**config.mk**
```make
export PLATFORM = asap7
export DESIGN_NAME = booth_encoder
export DESIGN_NICKNAME = d
export VERILOG_FILES = /design/src/rtl/booth_encoder.sv
export SDC_FILE = /design/constraint.sdc
export NUM_CORES = 1
export LEC_CHECK = 0
export ABC_AREA = 1
export ABC_CLOCK_PERIOD_IN_PS = 490
export BUFFER_PORTS_ARGS = -buffer_cell BUFx2_ASAP7_75t_R
export CORE_ASPECT_RATIO = 1.25
export CORE_MARGIN = 0.75
export CORE_UTILIZATION = 40
export CORNER = BC
export DETAILED_ROUTE_END_ITERATION = 10
export HOLD_SLACK_MARGIN = 8.0
export RECOVER_POWER = 25
export SLEW_MARGIN = 15
export SYNTH_ARGS = -nofsm -noshare
export SYNTH_HDL_FRONTEND = slang
export SYNTH_SLANG_ARGS = --single-unit
```
**constraint.sdc**
```tcl
# times in ps, capacitances in fF
create_clock -name clk -period 490 [get_ports clk]
set_clock_uncertainty 15 [all_clocks]
set_input_delay 0 -clock clk [delete_from_list [all_inputs] [get_ports clk]]
set_output_delay 0 -clock clk [all_outputs]
set_load 1 [all_outputs]
```
**src/rtl/booth_encoder.sv**
```systemverilog
`default_nettype none
// ============================================================================
// Module      : booth_encoder
// Description : Radix-8 Booth partial-product generator for unsigned operands.
//               The multiplier is recoded into NUM_TERMS signed digits in
//               {-4..+4}. Each digit selects a multiple of the multiplicand,
//               which is negated in the same cycle when the digit is negative.
//               All partial products are registered side by side on one bus.
//               No summation is done here; a reduction tree consumes result.
// Revision    : 1.0 - initial release
// ----------------------------------------------------------------------------
// Ports
//   clk          in  1                 rising-edge clock
//   rst          in  1                 synchronous active-high reset
//   multiplicand in  DATA_WIDTH        unsigned operand A
//   multiplier   in  DATA_WIDTH        unsigned operand B (Booth-recoded)
//   result       out CAPACITY_RESULT   {pp[NUM_TERMS-1], ..., pp[1], pp[0]},
//                                      each pp PP_WIDTH bits, two's complement
// ============================================================================
module booth_encoder #(
    parameter int DATA_WIDTH = 6
) (
    input  logic                                                 clk,
    input  logic                                                 rst,
    input  logic [DATA_WIDTH-1:0]                                multiplicand,
    input  logic [DATA_WIDTH-1:0]                                multiplier,
    output logic [(2*DATA_WIDTH-1)*(DATA_WIDTH/3+1)-1:0]         result
);

    localparam int NUM_TERMS       = DATA_WIDTH / 3 + 1;
    localparam int PP_WIDTH        = 2 * DATA_WIDTH - 1;
    localparam int CAPACITY_RESULT = PP_WIDTH * NUM_TERMS;
    // Extended multiplier: 3*NUM_TERMS data bits plus the implicit b[-1] at bit 0.
    localparam int EXT_WIDTH       = 3 * NUM_TERMS + 1;
    localparam int PAD_B           = 3 * NUM_TERMS - DATA_WIDTH;
    localparam int PAD_A           = PP_WIDTH - DATA_WIDTH;

    localparam logic [PP_WIDTH-1:0] c_pp_one  = PP_WIDTH'(1);
    localparam logic [PP_WIDTH-1:0] c_pp_zero = '0;

    // Combinational partial products, one per Booth digit.
    logic [PP_WIDTH-1:0]        ir_result [NUM_TERMS];

    logic [EXT_WIDTH-1:0]       w_b_ext;
    logic [PP_WIDTH-1:0]        w_a1;
    logic [PP_WIDTH-1:0]        w_a2;
    logic [PP_WIDTH-1:0]        w_a3;
    logic [PP_WIDTH-1:0]        w_a4;
    logic [CAPACITY_RESULT-1:0] w_concat;

    // Bit k+1 of w_b_ext is b[k]; bit 0 is b[-1] = 0.
    assign w_b_ext = {{PAD_B{1'b0}}, multiplier, 1'b0};

    // Shared multiples. 3A is the only one needing an adder and is built once.
    assign w_a1 = {{PAD_A{1'b0}}, multiplicand};
    assign w_a2 = w_a1 << 1;
    assign w_a4 = w_a1 << 2;
    assign w_a3 = w_a1 + w_a2;

    generate
        for (genvar gi = 0; gi < NUM_TERMS; gi++) begin : g_terms
            logic [3:0]          w_win;
            logic [PP_WIDTH-1:0] w_mag;
            logic                w_neg;

            // Window {b[3i+2], b[3i+1], b[3i], b[3i-1]}.
            assign w_win = w_b_ext[3*gi+3 -: 4];

            always_comb begin
                w_mag = c_pp_zero;
                w_neg = 1'b0;
                case (w_win)
                    4'b0000: begin w_mag = c_pp_zero; w_neg = 1'b0; end
                    4'b0001: begin w_mag = w_a1;      w_neg = 1'b0; end
                    4'b0010: begin w_mag = w_a1;      w_neg = 1'b0; end
                    4'b0011: begin w_mag = w_a2;      w_neg = 1'b0; end
                    4'b0100: begin w_mag = w_a2;      w_neg = 1'b0; end
                    4'b0101: begin w_mag = w_a3;      w_neg = 1'b0; end
                    4'b0110: begin w_mag = w_a3;      w_neg = 1'b0; end
                    4'b0111: begin w_mag = w_a4;      w_neg = 1'b0; end
                    4'b1000: begin w_mag = w_a4;      w_neg = 1'b1; end
                    4'b1001: begin w_mag = w_a3;      w_neg = 1'b1; end
                    4'b1010: begin w_mag = w_a3;      w_neg = 1'b1; end
                    4'b1011: begin w_mag = w_a2;      w_neg = 1'b1; end
                    4'b1100: begin w_mag = w_a2;      w_neg = 1'b1; end
                    4'b1101: begin w_mag = w_a1;      w_neg = 1'b1; end
                    4'b1110: begin w_mag = w_a1;      w_neg = 1'b1; end
                    default: begin w_mag = c_pp_zero; w_neg = 1'b0; end
                endcase
            end

            // Full negation (invert + 1) in-cycle; a zero magnitude stays zero.
            assign ir_result[gi] = w_neg ? (~w_mag + c_pp_one) : w_mag;
            assign w_concat[PP_WIDTH*gi +: PP_WIDTH] = ir_result[gi];
        end
    endgenerate

    always_ff @(posedge clk) begin
        if (rst) begin
            result <= '0;
        end else begin
            result <= w_concat;
        end
    end

endmodule
`default_nettype wire

```
==> run metrics, run 1 <==
status=completed; final wirelength=546 µm; Global Route Usage Sum=0.0683; Final Instance Area=38.3 µm²; first-pass GRT wire length=940 µm; CORE AREA=76.6 µm²; Required @ worst endpoint=505 ps; Critical Path Source Type=input port; clk root buf=BUFx2; mapped cell area=31.3 µm²; Period minus WS final=215 ps; post-synth top area share=0.224; CTS H-tree depth=1; number of port buffers=41; number of diodes=0; Final Hold Fails=0; Routed Antenna Nets=0; die height=11.4 µm; period utilization=0.440; register bit total from synthesis=24; CTS Hold Buffers Added=42; placed cell area=35.0 µm²; Remaining DRCs=0; detailed-route via count=2,259; GP Congestion=0.502; nets@finish=360; Setup Total Neg Slack=0 ps; syn avg cell area=0.115 µm²; Crit-path slowest cell=BUFx2; Routed WL per cell=1.31 µm; DRT iter0 DRCs=29; max-slew headroom at the worst pin=0.806; Cell Pwr Density=6030 nW/µm²; share of cells above drive strength 1=0.410; Critical Path Max Stage Delay=30 ps; biggest regs=result (24); Synth area leaders=DFFHQNx1 (22%), NAND2x1 (8.1%), NOR2x1 (7.3%), OAI21x1 (6.7%), INVx1 (6.6%); Overflow after GRT=0; crit end category=flip-flop; worst min path class=input port to flip-flop; num ports=47; Die X-Extent=9.41 µm; synth cell count leaders=INVx1 (47), NAND2x1 (29), NOR2x1 (26); Peak VDD IR=1250 µV; drt first pass iters=3; P_leak=0.0230 µW; clock buffer depth=2; ys flop type=DFFHQNx1; Yosys cell types=35; post-synth top area cell=DFFHQNx1; Setup CP Type=input port to flip-flop; total CTS buffers=3; most frequent CP cell=BUFx2; CP Cell Sequence=BUFx2 -> BUFx2 -> BUFx2 -> BUFx2 -> INVx1 -> OA21x2 -> NOR2x1 -> XOR2x2 -> AOI21x1 -> INVx1 -> OAI21x1 -> NAND3x1 -> AOI21x1 -> BUFx2; top-count cell post-synth=INVx1; RSZ-0062 raised after global routing=no; Std-Cell Rows=36; register area share after synthesis=0.224; ys async rst share=0; setup violators final=0; drt via density=5.43; Reg with most FFs=result; CP max FO=11; Arr. time, crit path=230 ps; largest net degree at the start of global routing=15; Max Slew Vio Count=0; CTS tree=done; f_max=4640 MHz; Post-CTS Resized=0; Detailed Place HPWL=430 µm; vias in the first global route=2,277; Syn-to-layout area delta=22.5%; postcts setup bufs=0; Die Area=107 µm²; Starting Density=0.408; yosys warns=1; clock tree sinks=24; filler cell count=472; maxcap violations=0; Gate Count Post-Synth=271; Reg clk slew, reported paths=30 ps; max reg flops=24; actual slew at the worst max-slew pin=62.1 ps
[layer usage]
metal	global-route usage	routed length, µm
M5	0.0228	18
M2	0.140	209
M7	0	0
M4	0.0115	27
M3	0.154	290
M6	0	0
[power breakdown]
part	leakage (µW)	internal, µW	switching, µW
sequential	0.00386	83.0	1.87
combinational	0.0190	50.7	63.6
clock	0.000130	8.45	23.3
total	0.0230	142	88.8
[cell families after synthesis]
| logic type | after synthesis | synth area share |
|---|---|---|
| flops | 24 | 0.224 |
| other cells | 1 | 0.00140 |
| simple gates | 101 | 0.346 |
| compound gates | 59 | 0.221 |
| xor+xnor | 16 | 0.0830 |
| buf+inv | 70 | 0.125 |
[final cells by class]
class                      count  area [µm²]  area share
multi-input combinational    176        20.3       0.530
inverter                      53        2.42      0.0632
tap                           72        2.10      0.0548
sequential                    24        7.00       0.183
tie                            5       0.219     0.00571
clock buffer                   3       0.219     0.00571
timing repair buffer          83        6.05       0.158
[per-stage QoR]
stage | cells | setup WS [ps] | hold slack (ps) | power [µW] | utilization
after global routing | 416 | 267 | 10.5 | 241 | 0.500
after detailed placement | 371 | 258 | 6.38 | 194 | 0.457
after global placement | 371 | 261 | 5.65 | 194 | 0.457
final | 416 | 275 | 9.30 | 231 | 0.500
after floorplan | 275 | 301 | -14.4 | 179 | -
after CTS | 416 | 277 | 8.57 | 233 | 0.500
[final timing paths]
check             depth (start not counted)             from  slack, ps    endpoint
hold / removal                            6  multiplicand[4]          9  result[17]
setup / recovery                         14  multiplicand[1]        275   result[6]
[critical path: cells and delay by family]
kind / cells / cell delay [ps]
AOI/OAI and AO/OA: 4 / 71
xor gates and xnor gates: 1 / 23
buffers and inverters: 7 / 114
and+or+nand+nor: 2 / 19
[cells in the final DEF (no fill, tap or decap), types with 5 or more instances in the layout]
cell and instances:
AND2x2 9, AND3x1 8, AO21x1 6, AOI21x1 13, AOI22x1 6, BUFx2 86
DFFHQNx1 24, INVx1 47, INVx2 5, NAND2x1 29, NAND3x1 7, NOR2x1 26
NOR2x2 7, OA21x2 11, OAI21x1 18, TIELOx1 5, XOR2x2 10
(Power assumes the default switching activity.)
==> run 2, diff against run 1 <==
- ABC_CLOCK_PERIOD_IN_PS: 490 -> 190
- clock period: 490 -> 190 ps (I/O delays scaled with it)
==> run 2 against run 1 <==
Compared with the run above:
- first-iteration DRC count down 79%
- flip-flop and latch count unchanged
- critical endpoint unchanged
- worst hold slack worse by 0.82 ps
- final area up 11%
- via count up 7.1%
- die area unchanged
- clock power rose to 2.6 times the previous value
- sequential share of layout area down 1.8 points
- critical path type unchanged
==> run metrics, run 2 (synthesized netlist as in run 1, its figures left out) <==
status=completed; Die X-Extent=9.41 µm (unchanged); P_leak=0.0267 µW (+16%); Bufs and invs on worst path=6 (-1); Critical Path Source Type=input port; largest net degree at the start of global routing=13 (-2); Placement Setup Slack=-14.6 ps (-273 ps); Starting Density=0.408 (unchanged); biggest regs=result (24); number of port buffers=41 (unchanged); Routed WL per cell=1.21 µm (-8.2%); clock tree sinks=24 (unchanged); CORE AREA=76.6 µm² (unchanged); detailed-route via count=2,419 (+7.1%); nets@finish=407 (+13%); Peak VDD IR=3460 µV (+180%); Required @ worst endpoint=205 ps (-300 ps); Max Slew Vio Count=0 (unchanged); die height=11.4 µm (unchanged); actual slew at the worst max-slew pin=43.6 ps (-18.5 ps); CTS H-tree depth=1 (unchanged); Setup WS post-layout=8.86 ps (-266 ps); Die Area=107 µm² (unchanged); Critical Path Max Stage Delay=23 ps (-7 ps); RSZ-0062 raised after global routing=no; WP depth=13 (-1); Std-Cell Rows=36 (unchanged); period utilization=0.953; CP max FO=9 (-2); DRT iter0 DRCs=6 (-79%); vias in the first global route=2,371 (+4.1%); clock buffer depth=2 (unchanged); CP delay by family, top=buffers and inverters; first-pass GRT wire length=973 µm (+3.5%); Setup CP Type=input port to flip-flop; CTS tree=done; Detailed Place HPWL=472 µm (+9.5%); setup violators final=0 (unchanged); max reg flops=24 (unchanged); number of diodes=0 (unchanged); worst min path class=input port to flip-flop; Reg clk slew, reported paths=32 ps (about the same); crit end category=flip-flop; drt first pass iters=4 (+1); Arr. time, crit path=196 ps (-34 ps); Remaining DRCs=0 (unchanged); Reg with most FFs=result; most frequent cells in the layout=BUFx2 (77), BUFx3 (55), INVx1 (47); share of cells above drive strength 1=0.481 (+0.0709); clk root buf=BUFx2; Period minus WS final=181 ps; Final Hold Fails=0 (unchanged); Overflow after GRT=0 (unchanged); most frequent CP cell=BUFx2; maxcap violations=0 (unchanged); num ports=47 (unchanged); Crit-path slowest cell=XOR2x2; drt via density=5.22 (-3.8%); Routed Antenna Nets=0 (unchanged); f_max=5520 MHz; GP Congestion=0.519 (+3.3%); Global Route Usage Sum=0.0701 (+0.00181); Layout Utilization=0.556 (+0.0561); Syn-to-layout area delta=36.3%; Cell Pwr Density=15,100 nW/µm² (+150%); hold depth=6 (unchanged); commonest non-fill, non-tap cell in the layout=BUFx2; final wirelength=558 µm (+2.2%); CP Cell Sequence=BUFx2 -> BUFx2 -> BUFx2 -> INVx1 -> OA21x2 -> NOR2x1 -> XOR2x2 -> AOI21x1 -> INVx1 -> OAI21x1 -> NAND3x1 -> AOI21x1 -> BUFx2; max-slew headroom at the worst pin=0.864 (+0.0579); total CTS buffers=3 (unchanged)
-- run 2: what timing repair did --
action,4_1_cts,5_1_grt
hold buffers,33,0
resized for setup,0,0
setup buffers,0,0
endpoints found under the setup margin,0,0
endpoints found under the hold margin,24,0
-- run 2: final cells by class --
| cell class | instances | area (µm²) |
|---|---|---|
| Clock buffer | 3 | 0.219 |
| Fill cell | 451 | 34.0 |
| Inverter | 53 | 2.42 |
| Multi-Input combinational cell | 176 | 20.3 |
| Sequential cell | 24 | 7.00 |
| Tap cell | 72 | 2.10 |
| Tie cell | 5 | 0.219 |
| Timing Repair Buffer | 130 | 10.4 |
-- run 2: final timing paths --
path,slack [ps],startpoint,endpoint
setup / recovery,9,multiplicand[2],result[6]
hold / removal,8,multiplicand[2],result[24]
-- run 2: routing by layer --
metal | vias to the layer above | wire [µm] | share of wire | track usage
M7 | - | 0 | 0 | 0
M6 | 0 | 0 | 0 | 0
M5 | 0 | 19 | 0.034 | 0.0212
M4 | 25 | 28 | 0.050 | 0.0135
M3 | 75 | 300 | 0.54 | 0.161
M2 | 1251 | 210 | 0.38 | 0.140
M1 | 1068 | - | - | -
-- run 2: metrics by stage --
step	cells	power [µW]	setup TNS [ps]	instance area [µm²]	hold slack, ps
2_1_floorplan	275	461	0	31.4	-14.4
3_3_place_gp	427	553	-71.7	40.0	8.84
4_1_cts	463	647	0	42.6	8.92
6_report	463	642	0	42.6	8.47
3_5_place_dp	427	555	-86.5	40.0	8.60
5_1_grt	463	668	0	42.6	9.87
-- run 2: report_power, final --
group          leakage [µW]  internal (µW)  switching, µW
clock network      0.000130           21.8           60.1
logic                0.0227            169            172
registers           0.00386            214           4.80
total                0.0267            405            237
==> run 3, diff against run 2 <==
- CTS_CLUSTER_SIZE: unset -> 40
- SETUP_SLACK_MARGIN: unset -> 20.0
==> run 3 against run 2 <==
Compared with the run above:
- final area is 1.4% higher
- non-clock buffer count increased by 4
- sequential share of layout area fell by 0.23 points
- critical path type unchanged
==> run metrics, run 3 (synthesized netlist as in run 1, its figures left out) <==
status=completed; Arr. time, crit path=176 ps (-20 ps); postcts setup bufs=0 (unchanged); total CTS buffers=3 (unchanged); setup violators final=0 (unchanged); Die Area=107 µm² (unchanged); GP Congestion=0.522 (+0.60%); Placement Setup Slack=-15.4 ps (-0.813 ps); final hold slack=7.84 ps (-0.634 ps); Final Hold Fails=0 (unchanged); Period minus WS final=163 ps (-18.0 ps); Global Route Usage Sum=0.0685 (-0.00166); Routed Antenna Nets=0 (unchanged); Required @ worst endpoint=203 ps (-2 ps); Setup WS post-layout=26.9 ps (+18.0 ps); CTS H-tree depth=1 (unchanged); Routed WL per cell=1.20 µm (-0.68%); die height=11.4 µm (unchanged); share of cells above drive strength 1=0.491 (+0.0103); f_max=6130 MHz (+11%); drt via density=5.13 (-1.8%); placed cell area=40.2 µm² (+0.58%); Setup Total Neg Slack=0 ps (unchanged); hold_sp=multiplier[3]; Critical Path Source Type=input port; Syn-to-layout area delta=38.2%; period utilization=0.859 (-0.0949); clock buffer depth=2 (unchanged); filler cell count=470 (+4.2%); detailed-route via count=2,395 (-0.99%); max reg flops=24 (unchanged); number of port buffers=41 (unchanged); RSZ-0062 raised after global routing=no; most frequent cells in the layout=BUFx2 (82), BUFx3 (51), INVx1 (46); CTS tree=done; Layout Utilization=0.564 (+0.00780); vias in the first global route=2,321 (-2.1%); CP max FO=4 (-5); crit end category=flip-flop; final wirelength=559 µm (+0.18%); commonest non-fill, non-tap cell in the layout=BUFx2; Cell Pwr Density=15,000 nW/µm² (-0.65%); Std-Cell Rows=36 (unchanged); nets@finish=411 (+0.98%); Starting Density=0.408 (unchanged); maxcap violations=0 (unchanged); Remaining DRCs=0 (unchanged); clk root buf=BUFx2; DRT iter0 DRCs=34 (+28); Hold EP=result[20]; Detailed Place HPWL=468 µm (-0.83%); Die X-Extent=9.41 µm (unchanged); clock tree sinks=24 (unchanged); first-pass GRT wire length=950 µm (-2.4%); Setup CP Type=input port to flip-flop; Overflow after GRT=0 (unchanged); Max Slew Vio Count=0 (unchanged); drt first pass iters=2 (-2); worst min path class=input port to flip-flop; number of diodes=0 (unchanged); Reg with most FFs=result; biggest regs=result (24); actual slew at the worst max-slew pin=44.0 ps (+0.410 ps); max-slew headroom at the worst pin=0.862 (-0.00128); Final Instance Area=43.2 µm² (+1.4%); largest net degree at the start of global routing=13 (unchanged); P_leak=0.0273 µW (+2.1%); hold depth=7 (+1); Reg clk slew, reported paths=32 ps (about the same); Peak VDD IR=3650 µV (+5.4%); num ports=47 (unchanged); CORE AREA=76.6 µm² (unchanged)
-- run 3: timing repair --
| item | CTS | global route |
|---|---|---|
| resized for setup | 0 | 0 |
| hold buffers | 38 | 0 |
| endpoints found under the hold margin | 24 | 0 |
-- run 3: how the worst max path moves through the flow --
stage	start	end	slack, ps	cells past startpoint
4_1_cts	multiplicand[2]	result[20]	27	12
3_3_place_gp	multiplier[2]	result[5]	-13	11
5_1_grt	multiplier[2]	result[5]	21	11
6_report	multiplier[2]	result[5]	27	11
2_1_floorplan	multiplier[2]	result[7]	8	10
3_5_place_dp	multiplier[2]	result[5]	-15	11
-- run 3: area by class of cell --
| type | count | area [µm²] | share of cell area |
|---|---|---|---|
| Clock buffer | 3 | 0.219 | 0.00506 |
| Sequential cell | 24 | 7.00 | 0.162 |
| Tap cell | 72 | 2.10 | 0.0486 |
| Timing Repair Buffer | 134 | 10.8 | 0.250 |
| Tie cell | 5 | 0.219 | 0.00506 |
| Inverter | 53 | 2.43 | 0.0563 |
| Multi-Input combinational cell | 176 | 20.4 | 0.473 |
-- run 3: metal layers --
| metal | routed length, µm | share of wire | global-route usage |
|---|---|---|---|
| M2 | 216 | 0.39 | 0.137 |
| M3 | 291 | 0.52 | 0.155 |
| M4 | 29 | 0.052 | 0.0150 |
| M5 | 21 | 0.038 | 0.0216 |
| M6 | 0 | 0 | 0 |
| M7 | 0 | 0 | 0 |
-- run 3: metrics by stage --
step,total power [µW],std cells
floorplan,467,275
global placement,557,426
detailed placement,558,426
CTS,651,467
global route,671,467
finish,647,467
-- run 3: critical path, cell delays in order --
cell,delay (ps)
BUFx2,15
BUFx3,18
XOR2x1,22
NAND2x1,23
OR2x6,24
NAND3x2,8
NOR2x2,16
NAND2x2,8
OAI21x1,17
OAI21x1,11
AOI21x1,11
-- run 3: report_power, final --
group          switching [µW]  internal [µW]  total [µW]  leakage, µW
sequential               4.83            214         219      0.00386
clock                    60.3           21.8        82.1     0.000130
combinational             175            171         346       0.0233
